## src/rtl/imem_loader_pkg.sv

```systemverilog
// Shared definitions for the imem program loader: FSM encoding, frame sync byte,
// and the width of the frame-length field.
package imem_loader_pkg;

    typedef enum logic [2:0] {
        ST_IDLE   = 3'd0,
        ST_CNT_HI = 3'd1,
        ST_CNT_LO = 3'd2,
        ST_LOAD   = 3'd3,
        ST_CHK    = 3'd4
    } state_e;

    localparam logic [7:0] SYNC_BYTE = 8'hA5;
    localparam int         LEN_W     = 16;

endpackage

```

## src/rtl/imem_loader_byte_packer.sv

```systemverilog
// Big-endian 4-byte shift assembler; word_done flags the 4th byte handshake and
// word_valid/word present the assembled word one cycle later.
module byte_packer (
    input  logic        clk,
    input  logic        rst_n,
    input  logic        clr,
    input  logic        in_valid,
    input  logic [7:0]  in_data,
    output logic        word_done,
    output logic        word_valid,
    output logic [31:0] word
);

    logic [23:0] shift_q, shift_d;
    logic [1:0]  idx_q, idx_d;
    logic        wv_q, wv_d;
    logic [31:0] word_q, word_d;

    assign word_done  = in_valid && (idx_q == 2'd3);
    assign word_valid = wv_q;
    assign word       = word_q;

    always_comb begin
        shift_d = shift_q;
        idx_d   = idx_q;
        wv_d    = 1'b0;
        word_d  = word_q;
        if (clr) begin
            idx_d = 2'd0;
        end else if (in_valid) begin
            shift_d = {shift_q[15:0], in_data};
            idx_d   = idx_q + 2'd1;
            // Only the last three bytes are kept; the 4th completes the word directly.
            if (idx_q == 2'd3) begin
                wv_d   = 1'b1;
                word_d = {shift_q, in_data};
            end
        end
    end

    always_ff @(posedge clk or negedge rst_n) begin
        if (!rst_n) begin
            shift_q <= '0;
            idx_q   <= '0;
            wv_q    <= 1'b0;
            word_q  <= '0;
        end else begin
            shift_q <= shift_d;
            idx_q   <= idx_d;
            wv_q    <= wv_d;
            word_q  <= word_d;
        end
    end

endmodule

```

## src/rtl/imem_loader.sv

```systemverilog
// Framed byte-stream loader feeding the imem write port and releasing the pipeline via start.
// Optional trailing XOR checksum byte is enabled by defining LOADER_CHECKSUM_EN.
module imem_loader
    import imem_loader_pkg::*;
#(
    parameter int         ADDR_W = 9,
    parameter int         DEPTH  = 512,
    parameter logic [7:0] SYNC   = SYNC_BYTE
) (
    input  logic              clk,
    input  logic              rst_n,
    input  logic              s_valid,
    input  logic [7:0]        s_data,
    output logic              s_ready,
    input  logic              abort,
    output logic              imem_we,
    output logic [ADDR_W-1:0] imem_addr,
    output logic [31:0]       imem_wdata,
    output logic              start,
    output logic              busy,
    output logic              err
);

    state_e            state_q, state_d;
    logic [LEN_W-1:0]  cnt_q, cnt_d, words_q, words_d, n_rx;
    logic [7:0]        cnt_hi_q, cnt_hi_d, chk_q, chk_d;
    logic [ADDR_W-1:0] addr_q, addr_d;
    logic              start_q, start_d, err_q, err_d, rdy_q;
    logic              hs, pk_valid, word_done;

    assign hs        = s_valid && rdy_q;
    assign s_ready   = rdy_q;
    assign imem_addr = addr_q;
    assign start     = start_q;
    assign err       = err_q;
    assign busy      = (state_q != ST_IDLE);
    assign n_rx      = {cnt_hi_q, s_data};
    // A byte arriving together with abort never reaches the assembler.
    assign pk_valid  = hs && !abort && (state_q == ST_LOAD);

    byte_packer u_packer (
        .clk        (clk),
        .rst_n      (rst_n),
        .clr        (state_q != ST_LOAD),
        .in_valid   (pk_valid),
        .in_data    (s_data),
        .word_done  (word_done),
        .word_valid (imem_we),
        .word       (imem_wdata)
    );

    always_comb begin
        state_d  = state_q;
        cnt_d    = cnt_q;
        cnt_hi_d = cnt_hi_q;
        words_d  = words_q;
        chk_d    = chk_q;
        addr_d   = imem_we ? addr_q + 1'b1 : addr_q;
        start_d  = start_q;
        err_d    = err_q;
        if (abort) begin
            if (state_q != ST_IDLE) begin
                state_d = ST_IDLE;
                start_d = 1'b0;
                err_d   = 1'b1;
            end
        end else if (hs) begin
            case (state_q)
                ST_IDLE: begin
                    if (s_data == SYNC) begin
                        state_d = ST_CNT_HI;
                        start_d = 1'b0;
                        err_d   = 1'b0;
                        words_d = '0;
                        chk_d   = '0;
                        addr_d  = '0;
                    end
                end
                ST_CNT_HI: begin
                    cnt_hi_d = s_data;
                    state_d  = ST_CNT_LO;
                end
                ST_CNT_LO: begin
                    if (n_rx == '0 || int'(n_rx) > DEPTH) begin
                        err_d   = 1'b1;
                        state_d = ST_IDLE;
                    end else begin
                        cnt_d   = n_rx;
                        state_d = ST_LOAD;
                    end
                end
                ST_LOAD: begin
                    chk_d = chk_q ^ s_data;
                    if (word_done) begin
                        words_d = words_q + 1'b1;
                        if (words_d == cnt_q) begin
`ifdef LOADER_CHECKSUM_EN
                            state_d = ST_CHK;
`else
                            // start becomes visible alongside the final imem write.
                            state_d = ST_IDLE;
                            start_d = 1'b1;
`endif
                        end
                    end
                end
                ST_CHK: begin
                    if (s_data == chk_q) start_d = 1'b1;
                    else                 err_d   = 1'b1;
                    state_d = ST_IDLE;
                end
                default: state_d = ST_IDLE;
            endcase
        end
    end

    always_ff @(posedge clk or negedge rst_n) begin
        if (!rst_n) begin
            state_q  <= ST_IDLE;
            cnt_q    <= '0;
            cnt_hi_q <= '0;
            words_q  <= '0;
            chk_q    <= '0;
            addr_q   <= '0;
            start_q  <= 1'b0;
            err_q    <= 1'b0;
            rdy_q    <= 1'b0;
        end else begin
            state_q  <= state_d;
            cnt_q    <= cnt_d;
            cnt_hi_q <= cnt_hi_d;
            words_q  <= words_d;
            chk_q    <= chk_d;
            addr_q   <= addr_d;
            start_q  <= start_d;
            err_q    <= err_d;
            rdy_q    <= 1'b1;
        end
    end

endmodule

```

## config.mk

```make
export PLATFORM = ihp-sg13g2
export DESIGN_NAME = imem_loader
export DESIGN_NICKNAME = d
export VERILOG_FILES = /design/src/rtl/imem_loader_pkg.sv /design/src/rtl/imem_loader_byte_packer.sv /design/src/rtl/imem_loader.sv
export SDC_FILE = /design/constraint.sdc
export NUM_CORES = 1
export LEC_CHECK = 0
export BUFFER_PORTS_ARGS = -buffer_cell sg13g2_buf_2
export CAP_MARGIN = 5
export CORE_UTILIZATION = 35
export CTS_BUF_LIST = sg13g2_buf_8
export CTS_CLUSTER_DIAMETER = 40
export DETAILED_ROUTE_END_ITERATION = 6
export GPL_ROUTABILITY_DRIVEN = 0
export PLACE_DENSITY = 0.54
export REMOVE_ABC_BUFFERS = 1
export SLEW_MARGIN = 20
export SYNTH_ARGS = -nofsm -noshare
export SYNTH_HDL_FRONTEND = slang
export SYNTH_SLANG_ARGS = --single-unit
```

## constraint.sdc

```tcl
create_clock -name clk -period 2 [get_ports clk]
set_input_delay 0.4 -clock clk [delete_from_list [all_inputs] [get_ports clk]]
set_output_delay 0.4 -clock clk [all_outputs]
set_load 0.01 [all_outputs]
```

# Yosys cells after proc, flatten, opt, wreduce, memory -nomap -nowiden
# Cells that the tools add are included.
[word_totals] register_bits=122 input_bits=12 out_inout_bits=46
[op_classes] n_addsub=3 order_cmp=1 n_eq_ne=18 mux=37 n_bitwise=4 n_reduce_logical=23
[ops] op="$mux 9" count=5
[ops] op="$mux 16" count=2
[ops] op="$pmux 16 s2" count=1
[ops] op="$mux 3" count=6
[ops] op="$add 16x1->16 const B" count=1
[ops] op="$eq 16x16->1" count=1
[ops] op="$gt 16x10->1 const B" count=1
[ops] op="$logic_not 16->1" count=1
[ops] op="$pmux 8 s2" count=1
[ops] op="$mux 1" count=15
[ops] op="$ne 3x3->1 const B" count=4
[ops] op="$pmux 3 s4" count=1
[ops] op="$reduce_and 5->1" count=2
[ops] op="$add 9x1->9 const B" count=1
[ops] op="$ne 3x2->1 const B" count=3
[ops] op="$eq 8x8->1" count=1
[ops] op="$eq 8x8->1 const B" count=1
[ops] op="$mux 8" count=1
[ops] op="$reduce_and 4->1" count=2
[ops] op="$reduce_bool 4->1" count=2
[ops] op="$xor 8x8->8" count=1
[ops] op="$reduce_and 7->1" count=1
[ops] op="$eq 3x2->1 const B" count=2
[ops] op="$mux 2" count=3
[ops] op="17 further kinds" count=27

# Depth between registers and ports, before layout
# Gate-level depths: netlist of run 1.
[depth] ltp_word=8 depth_mapped=11 depth_no_buf=7

# Modules after synthesis
# A second synthesis of run 1 with hierarchy kept.
[unflattened] cells_unflattened=433 hier_area_um2=9431.1
[modules_own_cells] module="imem_loader" instances=1 cells_each=303 area_each_um2=5236.2 seq_area_each_um2=2645.4
[modules_own_cells] module="byte_packer" instances=1 cells_each=130 area_each_um2=4194.9 seq_area_each_um2=2890.3

# Worst setup path after synthesis of run 1
# Ideal clock, no wire load.
[synth_path] kind="reg2reg" startpoint="register words_q[1]" endpoint="register state_q[1]" setup_time_ns=0.134 t_arrival_ns=1.451 required_ns=1.866 setup_slack_ns=0.415 path_stages_with_launch=10 cell_sequence="dfrbpq_1 buf_16 nand4_1 buf_4 nor4_1 mux2_2 a22oi_1 nand4_1 and3_1 nor4_2"
[synth_via] elab_chain_len=4
[synth_rtl] element="from (decl)" line="imem_loader.sv:25" source="logic [LEN_W-1:0] cnt_q, cnt_d, words_q, words_d, n_rx;"
[synth_rtl] element="from (signal assigned)" line="imem_loader.sv:132" source="words_q <= words_d;"
[synth_rtl] element="$add 16x1->16" line="imem_loader.sv:95" source="words_d = words_q + 1'b1;"
[synth_rtl] element="$eq 16x16->1" line="imem_loader.sv:96" source="if (words_d == cnt_q) begin"
[synth_rtl] element="$ne 3x2->1 (no line)"
[synth_rtl] element="$reduce_and 5->1 (no line)"
[synth_rtl] element="to (signal assigned)" line="imem_loader.sv:129" source="state_q <= state_d;"
[synth_rtl] element="to (decl)" line="imem_loader.sv:24" source="state_e state_q, state_d;"
# Every way passes these cells.
# A chain may end at the register's enable or synchronous reset.

# Worst setup path in the final report of run 1
[layout_path] startpoint="register words_q[3]" endpoint="register state_q[1]"
# The elaborated chain is that of the path after synthesis.

==> results_dict.tcl, run 1 <==
set metrics [dict create \
    finalClockSkew_ps 8.94 \
    place_inst 538 \
    start_kind "flip-flop" \
    antenna_found_initial 0 \
    remaining_drc_errors 0 \
    finalMaxSlewViolations 0 \
    r2r_start "words_q[3]" \
    required_ps 2150 \
    synth_ff_type "dfrbpq_1" \
    layout-drive-gt1-share 0.211 \
    clk_pin_slew_ps 20 \
    syn_avg_cell_area_sq_um 21.3 \
    startpoint "words_q[3]" \
    drv_fanout 1 \
    min_period_over_period 0.908 \
    violations "fanout limit" \
    die_area_sq_mm 0.0412 \
    r2r_setup_slack_ps 180 \
    grt_pass1_vias 3931 \
    area_growth_syn_to_layout_pct 17.0 \
    dr.first_iter.drc_count 154 \
    p_leak_nw 1100 \
    rsz0062_at_grt "no" \
    ir_worst_vdd_uv 11400 \
    rows 44 \
    drt-vias-per-instance 6.13 \
    final_cells 602 \
    worstPathArrival_ps 1970 \
    start_util 0.354 \
    htreeDepth 5 \
    nets 601 \
    drv_cap 0 \
    wl_metal2_mm 8.66 \
    dr_total_vias 3689 \
    core_area_sq_mm 0.0279 \
    die_h_microns 203 \
    wirelength_mm 16.4 \
    portBuffers 57 \
    status "finished, violations left" \
    clkLatencyLatePin_ps 300 \
    cts_tree "built" \
    tightestPinTransition_ps 295 \
    setup_ws_ps 185 \
    cts-root-buf "buf_8" \
    synth_seq_cells 113 \
    holdWs_ps 284 \
    powerDensity_mw_per_mm2 501 \
    grtUsageTotal 0.0546 \
    synth_area_sq_mm 0.00988 \
    ant_nets 0 \
    io_pins 58 \
    hold_path.class "flip-flop to flip-flop" \
    cts_buffer_depth 3 \
    cts_made_buffers 49 \
    wl_metal4_microns 410 \
    rr_endpoint "state_q[1]" \
    num_antenna_cells 0 \
    yosysSeqAreaShare 0.561 \
    cts_sinks 113 \
    netlist_instances 464 \
    hpwl_mm 12.1 \
    yosysUniqueCellTypes 37 \
    grt_max_degree 17 \
    gr-total-overflow 0 \
    setup_viol 0 \
    pre_cts_slack_ps 112 \
    fin_total_pwr_mw 5.78 \
    routedWlPerCell_microns 27.3 \
    yosys_warnings 1 \
    wl_metal3_mm 7.33 \
    die_w_microns 203 \
    critical_path_class "flip-flop to flip-flop" \
    critPathCapture "state_q[1]" \
    finalCriticalPeriod_ps 1820 \
    crit_fanout 8 \
    grt_first_pass_wirelength_mm 26.2 \
    maxSlewHeadroom 0.882 \
    fmax_ghz 0.551 \
    setup_tns_ps 0 \
    r2r_cells 11 \
    tapCellCount 0 \
    first_pass_iters 4 \
    holdBufCountCts 0 \
    cp-end-kind "flip-flop" \
    hold_viol 0 \
]
[timing repair]
action,4_1_cts,5_1_grt
gates resized for setup,0,0
setup endpoints to repair,0,1
setup buffers,0,0
[worst max-delay path, stage by stage, from the launching register on]
cell      delay, ps
dfrbpq_1        210
nand4_1         110
buf_1           110
buf_1           180
buf_4           150
buf_1            80
and4_1          160
a221oi_1         70
nor4_2          120
nand4_1         210
and3_1          160
nor4_2          130
[kinds of logic after synthesis]
kind of cell / Yosys count / share of synthesized area
DFF: 113 / 0.561
AOI/OAI and AO/OA: 52 / 0.0538
other: 1 / 0.000735
and+or+nand+nor: 146 / 0.142
muxes: 80 / 0.148
buffers and inverters: 48 / 0.0601
xor gates and xnor gates: 24 / 0.0353
[worst min path at each step]
stage                    from    endpoint  slack [ps]  cells past startpoint
finish              cnt_q[15]   cnt_q[15]         280                      1
detailed placement  cnt_q[14]   cnt_q[14]         280                      1
global route            abort  state_q[1]         270                      2
global placement    cnt_q[15]   cnt_q[15]         290                      1
CTS                     abort  state_q[1]         270                      2
floorplan           cnt_q[11]   cnt_q[11]         260                      1
[metal layers]
metal   vias up  global-route usage  part of all wire
Metal1     1974                   -                 -
Metal2     1672               0.139              0.53
Metal3       40              0.0854              0.45
Metal4        3                   0             0.025
Metal5        -                   0            0.0012
[layout by cell type (no fill, tap or decap), types with 14 or more instances in the layout]
master    synthesis  layout
buf_2            10      59
nand3_1          16      16
nand2_1          18      18
nor2_1           32      32
dfrbpq_1        113     113
a21oi_1          14      14
mux2_1           76      76
o21ai_1          23      23
inv_1             9      24
buf_8             3      52
buf_1            11      49
[registers in the layout (all words and copies together) (netlist names)]
name                 flops
u_packer.word_valid      1
cnt_hi_q                 8
cnt_q                   16
imem_addr                9
u_packer.shift_q        24
err                      1
u_packer.word           32
words_q                 16
start                    1
state_q                  2
u_packer.idx_q           2
s_ready                  1
[per-stage QoR]
step	utilization	instance area, sq um
2_1_floorplan	-	9340
3_3_place_gp	0.370	10300
3_5_place_dp	0.370	10300
4_1_cts	0.415	11600
5_1_grt	0.415	11600
6_report	0.415	11600
[where the power goes]
| part | internal [mW] | total, mW | switching, mW |
|---|---|---|---|
| combinational | 0.0340 | 0.0948 | 0.0607 |
| sequential | 3.06 | 3.07 | 0.0103 |
| clock | 1.81 | 2.62 | 0.807 |
| total | 4.90 | 5.78 | 0.878 |
[synthesized netlist by cell type, drive strengths merged (11+ instances only)]
cell      n  area share
nand3    16       0.015
a21oi    15       0.014
xor2     11       0.016
nand2    19       0.014
nor2     32       0.024
mux2     80        0.15
buf      38       0.054
dfrbpq  113        0.56
nand2b   12       0.011
o21ai    23       0.021
nor3     17       0.019
xnor2    13       0.019
[layout make-up]
cell class | count | area (sq um)
clock buffers | 49 | 1160
clock inverters | 15 | 81.6
fillers | 1664 | 16300
inverters | 10 | 56.2
multi-input cells | 302 | 3740
flip-flops and latches | 113 | 5540
tie cells | 1 | 7.26
repair buffers | 112 | 976
No activity file was read; power rests on OpenSTA's default activity.
==> inputs of run 2 (changes only) <==
- BUFFER_PORTS_ARGS: -buffer_cell sg13g2_buf_2 -> unset
- DONT_BUFFER_PORTS: unset -> 1
- PLACE_DENSITY: 0.54 -> 0.52
==> run 2 against run 1 <==
The flow still finishes with violations (fanout limit). Worst hold slack worse by 120 ps. Critical path depth is 4 lower. Utilization is 2.5 points lower. Cell count is 13% lower. Global-route usage hardly changed. Sequential share of layout area is 3.1 points higher. Maximum frequency is 0.34% lower. Highest routed layer is now Metal4.
==> results_dict.tcl, run 2 (synthesized netlist as in run 1, its figures left out) <==
set metrics [dict create \
    status "finished, violations left" \
    violations "fanout limit" \
    area_growth_syn_to_layout_pct 9.85 \
    crit_top_cell "nand4_1" \
    r2r_setup_slack_ps 180 \
    powerDensity_mw_per_mm2 528 \
    cts_buffer_depth 3 \
    cp_slowest_stage_delay_ps 390 \
    hold_path.class "input port to flip-flop" \
    start_util 0.354 \
    ir_worst_vdd_uv 5060 \
    crit_buf_inv 0 \
    tightestPinTransition_ps 399 \
    postCtsResizedCells 0 \
    setup_viol 0 \
    die_w_microns 203 \
    rsz0062_at_grt "no" \
    grt_max_degree 114 \
    p_int_mw 4.89 \
    cts_tree "built" \
    critical_path_class "flip-flop to flip-flop" \
    wl_metal4_microns 149 \
    ant_nets 0 \
    layout-drive-gt1-share 0.134 \
    cts-root-buf "buf_8" \
    post-route-util 0.389 \
    grt_first_pass_wirelength_mm 25.6 \
    hp-start "abort" \
    routedWlPerCell_microns 31.2 \
    wl_metal2_mm 9.00 \
    p_leak_nw 1140 \
    maxSlewHeadroom 0.841 \
    r2r_cells 7 \
    worstPathArrival_ps 1980 \
    num_antenna_cells 0 \
    holdBufCountCts 0 \
    post-cts-setup-buffers 0 \
    dr.first_iter.drc_count 133 \
    rr_endpoint "state_q[1]" \
    design_area_sq_mm 0.0108 \
    p_seq_frac 0.537 \
    die_area_sq_mm 0.0412 \
    grtUsageTotal 0.0545 \
    die_h_microns 203 \
    min_period_over_period 0.911 \
    drv_fanout 1 \
    final_cells 522 \
    cts_sinks 113 \
    nets 521 \
    antenna_found_initial 0 \
    worstPathCellList "nand4_1, nor4_1, mux2_2, a21oi_2, nand4_1, and3_1, nor4_2" \
    drv_cap 0 \
    placed_area_sq_mm 0.00961 \
    crit_family "simple AND/OR/NAND/NOR gates" \
    io_pins 58 \
    final_cell_mix "dfrbpq_1, mux2_1, buf_8" \
    clkPwrFrac 0.458 \
    rows 44 \
    crit_path_top_delay_cell "nor4_1" \
    pwr-share-comb 0.006 \
    fillerInstances 1659 \
    gr-total-overflow 0 \
    min_to "state_q[1]" \
    remaining_drc_errors 0 \
    largest_reg_flops 32 \
    core_area_sq_mm 0.0279 \
    cts_made_buffers 49 \
    finalCriticalPeriod_ps 1820 \
    fmax_ghz 0.549 \
    p_sw_frac 0.147 \
    htreeDepth 5 \
    wirelength_mm 16.3 \
    first_pass_iters 4 \
    place_inst 458 \
    r2r_start "words_q[0]" \
    start_kind "flip-flop" \
    clk_pin_slew_ps 20 \
    switchingPower_mw 0.842 \
    crit_fanout 6 \
    cp-end-kind "flip-flop" \
    wl_metal3_mm 7.15 \
    hold_path_depth 1 \
    grt_pass1_vias 3680 \
    tapCellCount 0 \
    holdWs_ps 162 \
    clkLatencyLatePin_ps 300 \
    hold_viol 0 \
    finalMaxSlewViolations 0 \
    portBuffers 0 \
    hpwl_mm 11.1 \
    fin_total_pwr_mw 5.73 \
    finalClockSkew_ps 3.69 \
    drt-vias-per-instance 6.60 \
    required_ps 2160 \
    dr_total_vias 3443 \
    final_common_cell "dfrbpq_1" \
]
[run 2: cell types whose count changed in the layout (fill, tap and decap cells not counted), sizes merged]
| cell | change |
|---|---|
| buf | -80 |
[run 2: area by class of cell]
type                       count  area (sq um)  share of cell area
clock buffer                  49          1160               0.107
clock inverter                15          81.6             0.00753
inverter                      10          56.2             0.00518
multi-input combinational    302          3740               0.345
sequential                   113          5540               0.510
tie                            1          7.26            0.000669
timing repair buffer          32           272              0.0251
[run 2: how the worst max path moves through the flow]
stage | slack, ps | endpoint | startpoint | cells past startpoint
3_3_place_gp | 210 | state_q[1] | abort | 7
5_1_grt | 4 | state_q[1] | words_q[0] | 7
2_1_floorplan | -1340 | words_q[11] | abort | 6
6_report | 180 | state_q[1] | words_q[0] | 7
3_5_place_dp | 180 | state_q[1] | abort | 7
4_1_cts | 200 | state_q[1] | words_q[0] | 7
[run 2: routing by layer]
metal | global-route usage | up-vias | part of all wire
Metal1 | - | 1808 | -
Metal2 | 0.139 | 1596 | 0.55
Metal3 | 0.0847 | 39 | 0.44
Metal4 | 0.000325 | 0 | 0.0091
Metal5 | 0 | - | 0
[run 2: power by group through the flow]
stage	Clock [mW]	Sequential (mW)	Combinational, mW
after global placement	0	3.10	0.0317
final	2.62	3.08	0.0319
after detailed placement	0	3.10	0.0319
after floorplan	0	3.10	0.0255
after CTS	2.66	3.08	0.0319
after global routing	2.78	3.08	0.0355
[run 2: stage by stage]
stage	worst slack [ps]	TNS, ps
6_report	179	0
5_1_grt	4.42	0
4_1_cts	201	0
3_5_place_dp	179	0
3_3_place_gp	212	0
2_1_floorplan	-1340	-56490
[run 2: worst reg2reg max path: stages, from the launching register on]
cell and delay, ps:
dfrbpq_1 230, nand4_1 230, nor4_1 390, mux2_2 270, a21oi_2 60, nand4_1 230, and3_1 170, nor4_2 120
==> inputs of run 3 (changes only) <==
- PLACE_DENSITY: 0.52 -> 0.63
==> run 3 against run 2 <==
The run still ends with fanout limit unresolved. Cell area fell by 0.30%. Non-clock buffer count down 1. Clock skew up 2.2 ps. Largest cell class unchanged. Highest routed layer unchanged.
==> results_dict.tcl, run 3 (synthesized netlist as in run 1, its figures left out) <==
set metrics [dict create \
    first_pass_iters 4 \
    post-cts-setup-buffers 0 \
    cp-end-kind "flip-flop" \
    place_inst 457 \
    nets 520 \
    pre_cts_slack_ps 171 \
    cts-root-buf "buf_8" \
    tightestPinTransition_ps 287 \
    die_w_microns 203 \
    status "finished, violations left" \
    layout-drive-gt1-share 0.132 \
    die_h_microns 203 \
    dr_total_vias 3495 \
    hold_path.class "input port to flip-flop" \
    cts_buffer_depth 3 \
    grt_first_pass_wirelength_mm 24.9 \
    io_pins 58 \
    finalMaxSlewViolations 0 \
    p_leak_nw 1140 \
    cts_sinks 113 \
    fmax_ghz 0.546 \
    setup_viol 0 \
    hold_viol 0 \
    final_cell_mix "dfrbpq_1, mux2_1, buf_8" \
    cts_tree "built" \
    wirelength_mm 15.7 \
    powerDensity_mw_per_mm2 529 \
    crit_fanout 6 \
    maxSlewHeadroom 0.886 \
    tapCellCount 0 \
    area_growth_syn_to_layout_pct 9.52 \
    largest_reg_flops 32 \
    rsz0062_at_grt "no" \
    fin_total_pwr_mw 5.72 \
    gr-total-overflow 0 \
    num_antenna_cells 0 \
    holdWs_ps 163 \
    min_period_over_period 0.916 \
    design_area_sq_mm 0.0108 \
    ir_worst_vdd_uv 9640 \
    finalClockSkew_ps 5.88 \
    finalCriticalPeriod_ps 1830 \
    holdBufCountCts 0 \
    die_area_sq_mm 0.0412 \
    remaining_drc_errors 0 \
    critical_path_class "flip-flop to flip-flop" \
    setup_ws_ps 168 \
    drv_fanout 1 \
    ant_nets 0 \
    grtUsageTotal 0.0524 \
    portBuffers 0 \
    placed_area_sq_mm 0.00958 \
    clkLatencyLatePin_ps 300 \
    clk_pin_slew_ps 20 \
    start_util 0.354 \
    htreeDepth 5 \
    drv_cap 0 \
    antenna_found_initial 0 \
    routedWlPerCell_microns 30.0 \
    dr.first_iter.drc_count 207 \
    postCtsResizedCells 0 \
    final_common_cell "dfrbpq_1" \
    violations "fanout limit" \
    rows 44 \
    start_kind "flip-flop" \
    core_area_sq_mm 0.0279 \
    grt_pass1_vias 3615 \
    grt_max_degree 114 \
    required_ps 2160 \
    final_cells 521 \
    worstPathArrival_ps 1990 \
    drt-vias-per-instance 6.71 \
    cts_made_buffers 49 \
    hpwl_mm 10.9 \
]
-- run 3: per-layer routing --
metal   vias to the layer above  GRT usage  wire [microns]
Metal1                     1813          -               -
Metal2                     1618      0.135            8540
Metal3                       64     0.0809            6860
Metal4                        0          0             245
Metal5                        -          0               0
-- run 3: path summary, 6_finish.rpt --
check                                 from                 to  slack (ps)  depth (start not counted)
max in group asynchronous            rst_n       imem_addr[6]        1710                          0
worst max-delay path            words_q[2]         state_q[1]         170                          9
worst min-delay path                 abort         state_q[1]         160                          1
worst min register to register   cnt_q[15]          cnt_q[15]         290                          1
worst max register to register  words_q[2]         state_q[1]         170                          9
min in group asynchronous            rst_n  u_packer.word[21]         210                          0
-- run 3: final cells by class --
type	count	area [sq um]
clock buffers	49	1160
clock inverters	15	81.6
fillers	1658	17000
inverters	10	56.2
multi-input cells	302	3740
flip-flops and latches	113	5540
tie cells	1	7.26
repair buffers	31	240
-- run 3: worst max-delay path, cell delays in order, from the launching register on --
cell,delay (ps)
dfrbpq_1,240
nand4_1,260
buf_1,190
buf_1,140
nor4_1,160
a221oi_1,70
a22oi_1,110
nand4_1,240
and3_1,160
nor4_2,120
-- run 3: where the power goes --
part	switching, mW	internal [mW]	total, mW
clock network	0.807	1.81	2.62
logic	0.0137	0.0176	0.0314
registers	0.0136	3.06	3.08
-- run 3: metrics by stage --
stage | TNS [ps] | util
after floorplan | -56490 | -
after global placement | 0 | 0.344
after detailed placement | 0 | 0.344
after CTS | 0 | 0.388
after global routing | 0 | 0.388
final | 0 | 0.388
